[src/rtl/uart_byte_fifo.sv]
// Synchronous byte FIFO between the UART receiver and transmitter in the echo path.
// Flags are registered from the next-state occupancy, so they track Count exactly.
module uart_byte_fifo #(
    parameter int unsigned DATA_W   = 8,
    parameter int unsigned ADDR_W   = 4,
    parameter int unsigned AF_LEVEL = 14,
    parameter int unsigned AE_LEVEL = 2
) (
    input  logic              Clk,
    input  logic              Rst,
    input  logic              WrEn,
    input  logic [DATA_W-1:0] WrData,
    input  logic              RdEn,
    output logic [DATA_W-1:0] RdData,
    output logic              RdValid,
    output logic              Full,
    output logic              Empty,
    output logic              AlmostFull,
    output logic              AlmostEmpty,
    output logic [ADDR_W:0]   Count,
    output logic              Overflow,
    output logic              Underflow,
    input  logic              ErrClr
);

    localparam int unsigned DEPTH = 2 ** ADDR_W;
    localparam int unsigned CNT_W = ADDR_W + 1;

    logic [DATA_W-1:0] mem [DEPTH];
    logic [ADDR_W-1:0] wrPtr;
    logic [ADDR_W-1:0] rdPtr;
    logic              wrAcc;
    logic              rdAcc;
    logic [CNT_W-1:0]  countNext;

    // A write into a full FIFO is allowed only when a read frees a slot in the same cycle.
    always_comb begin
        rdAcc     = RdEn & ~Empty;
        wrAcc     = WrEn & (~Full | rdAcc);
        countNext = Count;
        if (wrAcc && !rdAcc) begin
            countNext = Count + CNT_W'(1);
        end else if (rdAcc && !wrAcc) begin
            countNext = Count - CNT_W'(1);
        end
    end

    always_ff @(posedge Clk) begin
        if (wrAcc) begin
            mem[wrPtr] <= WrData;
        end
    end

    always_ff @(posedge Clk) begin
        if (Rst) begin
            wrPtr       <= '0;
            rdPtr       <= '0;
            Count       <= '0;
            RdData      <= '0;
            RdValid     <= 1'b0;
            Full        <= 1'b0;
            Empty       <= 1'b1;
            AlmostFull  <= 1'b0;
            AlmostEmpty <= 1'b1;
        end else begin
            RdValid <= rdAcc;
            if (wrAcc) begin
                wrPtr <= wrPtr + ADDR_W'(1);
            end
            if (rdAcc) begin
                rdPtr  <= rdPtr + ADDR_W'(1);
                RdData <= mem[rdPtr];
            end
            Count       <= countNext;
            Full        <= (countNext == CNT_W'(DEPTH));
            Empty       <= (countNext == '0);
            AlmostFull  <= (countNext >= CNT_W'(AF_LEVEL));
            AlmostEmpty <= (countNext <= CNT_W'(AE_LEVEL));
        end
    end

    // Sticky error flags; a clear wins over a new error in the same cycle.
    always_ff @(posedge Clk) begin
        if (Rst || ErrClr) begin
            Overflow  <= 1'b0;
            Underflow <= 1'b0;
        end else begin
            if (WrEn && !wrAcc) begin
                Overflow <= 1'b1;
            end
            if (RdEn && !rdAcc) begin
                Underflow <= 1'b1;
            end
        end
    end

endmodule

[config.mk]
export PLATFORM = asap7
export DESIGN_NAME = uart_byte_fifo
export DESIGN_NICKNAME = d
export VERILOG_FILES = /design/src/rtl/uart_byte_fifo.sv
export SDC_FILE = /design/constraint.sdc
export NUM_CORES = 1
export LEC_CHECK = 0
export BUFFER_PORTS_ARGS = -buffer_cell BUFx2_ASAP7_75t_R
export CELL_PAD_IN_SITES_DETAIL_PLACEMENT = 2
export CELL_PAD_IN_SITES_GLOBAL_PLACEMENT = 2
export CORE_ASPECT_RATIO = 0.8
export CORE_MARGIN = 1.5
export CORE_UTILIZATION = 41
export CORNER = TC
export DETAILED_ROUTE_END_ITERATION = 16
export GPL_ROUTABILITY_DRIVEN = 0
export PLACE_DENSITY_LB_ADDON = 0.08
export SYNTH_ARGS = -nofsm -noshare
export SYNTH_HDL_FRONTEND = slang
export SYNTH_SLANG_ARGS = --single-unit
[constraint.sdc]
# times in ps, capacitances in fF
create_clock -name Clk -period 350 [get_ports Clk]
set_input_delay 70 -clock Clk [delete_from_list [all_inputs] [get_ports Clk]]
set_output_delay 70 -clock Clk [all_outputs]
set_load 0.5 [all_outputs]
==> out/summary.txt, run 1 <==
Fraction of synthesis flops using an asynchronous set or reset pin -> 0
Internal cell power -> 1150 uW
Setup Skew -> 4.94 ps
Number of rows created at floorplan -> 52
Number of max-capacitance violations reported -> 0
First-pass detailed-route iteration total -> 4
Vias after detailed routing -> 7278
Share of the synthesized netlist area taken by xor and xnor gates -> 0.00903
Clk Tree Root Cell -> BUFx4_ASAP7_75t_R
Final instance count without filler cells -> 951
Combinational group share of total power -> 0.180
Worst Hold Class -> in2reg
Starting DRC count in detailed routing -> 211
Type of destination of the critical path -> flop
Area occupied by multi-input gates -> 50.6 um2
Biggest area consumer among synthesized cells -> DFFHQNx1_ASAP7_75t_R
Run status -> finished, final reports clean
Required time worst endpoint -> 428 ps
Final Max Tran Viols -> 0
Worst Setup Start Kind -> flop
Number of cells after detailed placement -> 919
Switching power as a share of total power -> 0.255
Leading register cell type out of synthesis -> DFFHQNx1_ASAP7_75t_R
GRT Total Usage -> 0.0838
Fraction of final layout cells sized beyond drive strength 1 -> 0.314
Power per cell area -> 13500 nW/um2
Clock buffer count from CTS -> 17
Number of clock sinks -> 156
H-tree depth reported by CTS -> 4
Path type of the worst setup path -> reg2reg
Commonest non-fill, non-tap cell in the layout -> DFFHQNx1_ASAP7_75t_R
Post-route setup TNS -> 0 ps
Fraction of the mapped netlist area in compound gates -> 0.251
Commonest cells after routing, fill and taps aside -> DFFHQNx1_ASAP7_75t_R (155), NAND2x1_ASAP7_75t_R (135), INVx1_ASAP7_75t_R (94)
Final-layout worst hold slack -> 6.52 ps
Time the worst path needs with I/O delays and setup -> 312 ps
Net switching component of the power -> 393 uW
Hold bufs inserted after CTS -> 0
Cell types with the largest area share after synthesis -> DFFHQNx1_ASAP7_75t_R (43%), NAND2x1_ASAP7_75t_R (11%), OA211x2_ASAP7_75t_R (8.0%), AO21x1_ASAP7_75t_R (6.8%), OA21x2_ASAP7_75t_R (6.2%)
Data arrival time of the critical path -> 390 ps
CP max-delay cell -> DFFHQNx3_ASAP7_75t_R
TritonCTS clock tree -> built
Aggregate global routing overflow -> 0
Total wirelength of the detailed-routed design -> 2480 um
Warning count from the yosys run -> 1
Worst Tran Pin Value -> 131 ps
Vert. Die Dim -> 17.4 um
Post-CTS repair timing setup buffer count -> 0
Area growth, synth to finish -> 6.88%
Number of nets with antenna violations after detailed routing -> 0
Sequential standard cell area -> 45.5 um2
Unrepaired setup endpoints after global routing -> false
Floorplan die width -> 21.0 um
Largest stage delay, worst path -> 73 ps
Post-Syn Area -> 107 um2
Wire length of the first global-routing pass -> 3850 um
Clock Tree Buf Depth -> 2
Worst slew slack as a fraction of its limit -> 0.592
Post-synthesis average cell area -> 0.128 um2
Final setup margin -> 38.1 ps
Count of endpoints failing setup in the final report -> 0
Synthesized instance count -> 833
Number of nets in the synthesized netlist -> 846
Number of hold-slack violations in the final timing report -> 0
Pin count of the biggest net entering global routing -> 70
Period utilisation layout -> 0.891
Effective utilization at floorplan -> 0.422
Full die area -> 366 um2
Number of antenna diodes -> 0
Fill cell instance count of the final layout -> 1538
Count of different cell masters after synthesis -> 30
Max VDD drop -> 3.34 mV
Main combinational cell family by area after synthesis -> compound AO/OA/AOI/OAI gates
Net count reported at finish -> 847
Synth Register Bits -> 156
Mean number of vias per cell -> 7.65
Area share of the largest cell type after synthesis -> 0.427
Share of total power in sequential cells -> 0.439
Resize count post-CTS -> 0
Area inside the core boundary -> 252 um2
Number of global-route vias before repair -> 7109
Sequential share of the synthesized area -> 0.427
CP most frequent cell -> OA211x2_ASAP7_75t_R
Post-synthesis adder-cell area fraction -> 0
Worst-path maximum fanout -> 61
Number of primary I/O pins -> 33
Clock input transition at the sequential cells of the worst setup and hold paths -> 18 ps
DP HPWL -> 1680 um
Leakage dissipation -> 0.110 uW
Cell-by-cell trace of the critical path -> BUFx6f, OA211x2, OA33x2, AO21x1, OA211x2
DRC errors left -> 0
Power share of the clock group -> 0.381
Area fraction in and, or, nand and nor cells after synthesis -> 0.215
Final routed wire length divided by cell count -> 2.61 um
Highest clock rate -> 3210 MHz
Latest clock arrival within the worst-skew pair -> 86 ps
Dpl ws -> 51.5 ps
Number of buffers inserted by port buffering -> 32
-- routing by layer --
layer	track usage	up-vias	routed length (um)
M1	-	2817	-
M2	0.197	4128	1080
M3	0.169	277	1210
M4	0.0190	56	127
M5	0.0207	0	57
M6	0	0	0
M7	0	-	0
-- registers in the layout, summed over array words and instances (netlist names) --
signal       cells
mem            128
RdData           8
Count            5
rdPtr            4
wrPtr            4
AlmostEmpty      1
AlmostFull       1
Empty            1
Full             1
Overflow         1
RdValid          1
Underflow        1
-- synthesized netlist by cell type, types with 5 or more instances --
master,count
NAND2x1_ASAP7_75t_R,135
OA33x2_ASAP7_75t_R,16
BUFx12f_ASAP7_75t_R,5
AND3x1_ASAP7_75t_R,55
DFFHQNx1_ASAP7_75t_R,156
AND4x1_ASAP7_75t_R,6
OAI21x1_ASAP7_75t_R,5
OA21x2_ASAP7_75t_R,65
NOR2x1_ASAP7_75t_R,29
AO21x1_ASAP7_75t_R,83
XNOR2x2_ASAP7_75t_R,5
OR3x1_ASAP7_75t_R,5
AND2x2_ASAP7_75t_R,14
OA211x2_ASAP7_75t_R,73
BUFx2_ASAP7_75t_R,40
BUFx3_ASAP7_75t_R,18
INVx1_ASAP7_75t_R,94
-- per-stage QoR --
stage	util	total power [uW]	instance area [um2]
5_1_grt	0.451	1580	114
3_5_place_dp	0.425	972	107
3_3_place_gp	0.425	968	107
4_1_cts	0.451	1550	114
6_report	0.451	1540	114
2_1_floorplan	-	928	107
-- power groups by stage --
stage | Clock [uW] | Combinational [uW] | Sequential (uW)
after CTS | 594 | 279 | 677
after detailed placement | 0 | 277 | 695
final | 587 | 278 | 676
after floorplan | 0 | 241 | 687
after global routing | 609 | 292 | 678
after global placement | 0 | 274 | 694
-- worst paths after layout --
| check | slack, ps | to | depth (start not counted) | start |
|---|---|---|---|---|
| worst max-delay path | 38 | RdData[6] | 5 | rdPtr[1] |
| worst min-delay path | 7 | Underflow | 3 | ErrClr |
| worst max register to register | 38 | RdData[6] | 5 | rdPtr[1] |
| worst min register to register | 65 | mem[11][4] | 2 | mem[11][4] |
-- kinds of logic (layout without fill, tap and decap cells) --
group / count (synthesis) / after routing
flops: 156 / 156
compound gates: 252 / 252
buf+inv: 162 / 176
simple gates: 257 / 257
xor+xnor: 6 / 6
-- worst max-delay path, delay by kind of cell (launching register included) --
| kind | cells | cell delay, ps |
|---|---|---|
| AO/OA/AOI/OAI | 4 | 163 |
| buffers and inverters | 1 | 38 |
| flip-flops | 1 | 73 |
-- cell type report --
cell class	instances	area share
multi-input cells	515	0.444
flip-flops and latches	156	0.400
clock buffers	25	0.0511
inverters	95	0.0366
repair buffers	49	0.0356
well taps	104	0.0266
clock inverters	7	0.00589
(Power assumes the default switching activity.)
==> run 2, diff against run 1 <==
PLACE_DENSITY = 0.77   (was unset)
PLACE_DENSITY_LB_ADDON = unset   (was 0.08)
RECOVER_POWER = 25   (was unset)
==> out/summary.txt, run 2 (synthesized netlist as in run 1, its figures left out) <==
Setup Skew -> 5.83 ps (was 4.94 ps)
Data arrival time of the critical path -> 405 ps (was 390 ps)
Count of endpoints failing setup in the final report -> 0 (unchanged)
Switching power as a share of total power -> 0.273 (was 0.255)
First-pass detailed-route iteration total -> 4 (unchanged)
Flip-flop count of the largest register, all copies and words added -> 128 (unchanged)
Final Power -> 1460 uW (was 1540 uW)
Post-CTS repair timing setup buffer count -> 0 (unchanged)
H-tree depth reported by CTS -> 4 (unchanged)
Worst-path maximum fanout -> 81 (was 61)
Fraction of final layout cells sized beyond drive strength 1 -> 0.311 (was 0.314)
Origin of the worst min-delay path -> ErrClr (unchanged)
Time the worst path needs with I/O delays and setup -> 328 ps (was 312 ps)
Highest clock rate -> 3050 MHz (was 3210 MHz)
Aggregate global routing overflow -> 0 (unchanged)
Number of max-capacitance violations reported -> 0 (unchanged)
Power per cell area -> 12900 nW/um2 (was 13500 nW/um2)
Worst-case hold path end point -> Underflow (unchanged)
Clock Tree Buf Depth -> 2 (unchanged)
Number of nets with antenna violations after detailed routing -> 0 (unchanged)
Clk Tree Root Cell -> BUFx4_ASAP7_75t_R (unchanged)
Max VDD drop -> 3.58 mV (was 3.34 mV)
Required time worst endpoint -> 427 ps (was 428 ps)
Resize count post-CTS -> 0 (unchanged)
Worst slew slack as a fraction of its limit -> 0.516 (was 0.592)
Commonest non-fill, non-tap cell in the layout -> DFFHQNx1_ASAP7_75t_R (unchanged)
Hold Path Cell Cnt -> 3 (unchanged)
Post-route setup TNS -> 0 ps (unchanged)
Largest registers -> mem x128, RdData x8, Count x5 (unchanged)
Worst Hold Class -> in2reg (unchanged)
Internal cell power -> 1060 uW (was 1150 uW)
Share of total power in sequential cells -> 0.465 (was 0.439)
Dpl ws -> 41.7 ps (was 51.5 ps)
TritonCTS clock tree -> built (unchanged)
Floorplan die width -> 21.0 um (unchanged)
Net count reported at finish -> 848 (was 847)
Latest clock arrival within the worst-skew pair -> 86 ps (about the same)
Power share of the clock group -> 0.342 (was 0.381)
Mean number of vias per cell -> 7.80 (was 7.65)
Number of global-route vias before repair -> 7103 (was 7109)
Full die area -> 366 um2 (unchanged)
Final routed wire length divided by cell count -> 2.76 um (was 2.61 um)
Effective utilization at floorplan -> 0.422 (unchanged)
Path type of the worst setup path -> reg2reg (unchanged)
Number of hold-slack violations in the final timing report -> 0 (unchanged)
Clock buffer count from CTS -> 17 (unchanged)
Final setup margin -> 22.2 ps (was 38.1 ps)
Number of clock sinks -> 156 (unchanged)
Leakage dissipation -> 0.107 uW (was 0.110 uW)
Unrepaired setup endpoints after global routing -> false (unchanged)
Worst Setup Start Kind -> flop (unchanged)
DP HPWL -> 1760 um (was 1680 um)
Worst Tran Pin Value -> 155 ps (was 131 ps)
Wire length of the first global-routing pass -> 4000 um (was 3850 um)
Period utilisation layout -> 0.937 (was 0.891)
Number of buffers inserted by port buffering -> 32 (unchanged)
Area inside the core boundary -> 252 um2 (unchanged)
Vias after detailed routing -> 7418 (was 7278)
Area growth, synth to finish -> 6.01% (was 6.88%)
Final Max Tran Viols -> 0 (unchanged)
Vert. Die Dim -> 17.4 um (unchanged)
Number of antenna diodes -> 0 (unchanged)
Final-layout worst hold slack -> 7.13 ps (was 6.52 ps)
Starting DRC count in detailed routing -> 180 (was 211)
Start of the worst register-to-register path -> rdPtr[1] (unchanged)
Hold bufs inserted after CTS -> 0 (unchanged)
Total wirelength of the detailed-routed design -> 2620 um (was 2480 um)
Type of destination of the critical path -> flop (unchanged)
Commonest cells after routing, fill and taps aside -> DFFHQNx1_ASAP7_75t_R (155), NAND2x1_ASAP7_75t_R (137), INVx1_ASAP7_75t_R (94) (was DFFHQNx1_ASAP7_75t_R (155), NAND2x1_ASAP7_75t_R (135), INVx1_ASAP7_75t_R (94))
Run status -> finished, final reports clean (unchanged)
Pin count of the biggest net entering global routing -> 82 (was 70)
Area occupied by multi-input gates -> 50.5 um2 (was 50.6 um2)
Combinational group share of total power -> 0.192 (was 0.180)
GRT Total Usage -> 0.0879 (was 0.0838)
DRC errors left -> 0 (unchanged)
Clock input transition at the sequential cells of the worst setup and hold paths -> 17 ps (was 18 ps)
Number of primary I/O pins -> 33 (unchanged)
Register name with the most flops -> mem (unchanged)
Worst r2r path cells -> 5 (unchanged)
Sequential standard cell area -> 45.5 um2 (unchanged)
Register-to-register setup slack -> 22 ps (was 38 ps)
Reg-to-Reg End -> RdData[1] (was RdData[6])
Net switching component of the power -> 398 uW (was 393 uW)
Fill cell instance count of the final layout -> 1588 (was 1538)
Number of rows created at floorplan -> 52 (unchanged)
## run 2: metal layers
layer | track usage | vias to the layer above | wire, um
M6 | 0 | 0 | 0
M4 | 0.0234 | 37 | 150
M2 | 0.222 | 4289 | 1200
M3 | 0.170 | 274 | 1250
M7 | 0 | - | 0
M5 | 0.0123 | 0 | 28
M1 | - | 2818 | -
## run 2: power by group through the flow
stage,sequential (uW),combinational (uW),clock (uW)
final,678,280,499
after CTS,678,282,502
after global placement,695,277,0
after detailed placement,696,280,0
after floorplan,687,241,0
after global routing,680,294,518
## run 2: worst max-delay path by stage
stage	start	end	slack [ps]	cells after the start
6_report	rdPtr[1]	RdData[1]	22	5
5_1_grt	rdPtr[1]	RdData[1]	24	5
2_1_floorplan	WrEn	mem[15][6]	83	7
3_3_place_gp	RdEn	mem[5][0]	48	6
3_5_place_dp	RdEn	mem[7][4]	42	6
4_1_cts	rdPtr[1]	RdData[1]	51	6
## run 2: area by class of cell
| cell class | count | area share |
|---|---|---|
| multi-input combinational | 515 | 0.447 |
| sequential | 156 | 0.403 |
| clock buffer | 22 | 0.0390 |
| inverter | 95 | 0.0369 |
| timing repair buffer | 50 | 0.0358 |
| tap | 104 | 0.0269 |
| clock inverter | 9 | 0.0115 |
## run 2: per-stage QoR
stage                      util  cell area (um2)  std cells
after global placement    0.426              107        920
after floorplan               -              107        833
after detailed placement  0.426              107        920
final                     0.447              113        951
after global routing      0.447              113        951
after CTS                 0.448              113        951
## run 2: critical path, cell delays in order (launching register included)
cell,delay [ps]
DFFHQNx3_ASAP7_75t_R,73
BUFx10_ASAP7_75t_R,39
OA211x2_ASAP7_75t_R,67
OA33x2_ASAP7_75t_R,43
AO21x1_ASAP7_75t_R,22
OA211x2_ASAP7_75t_R,35
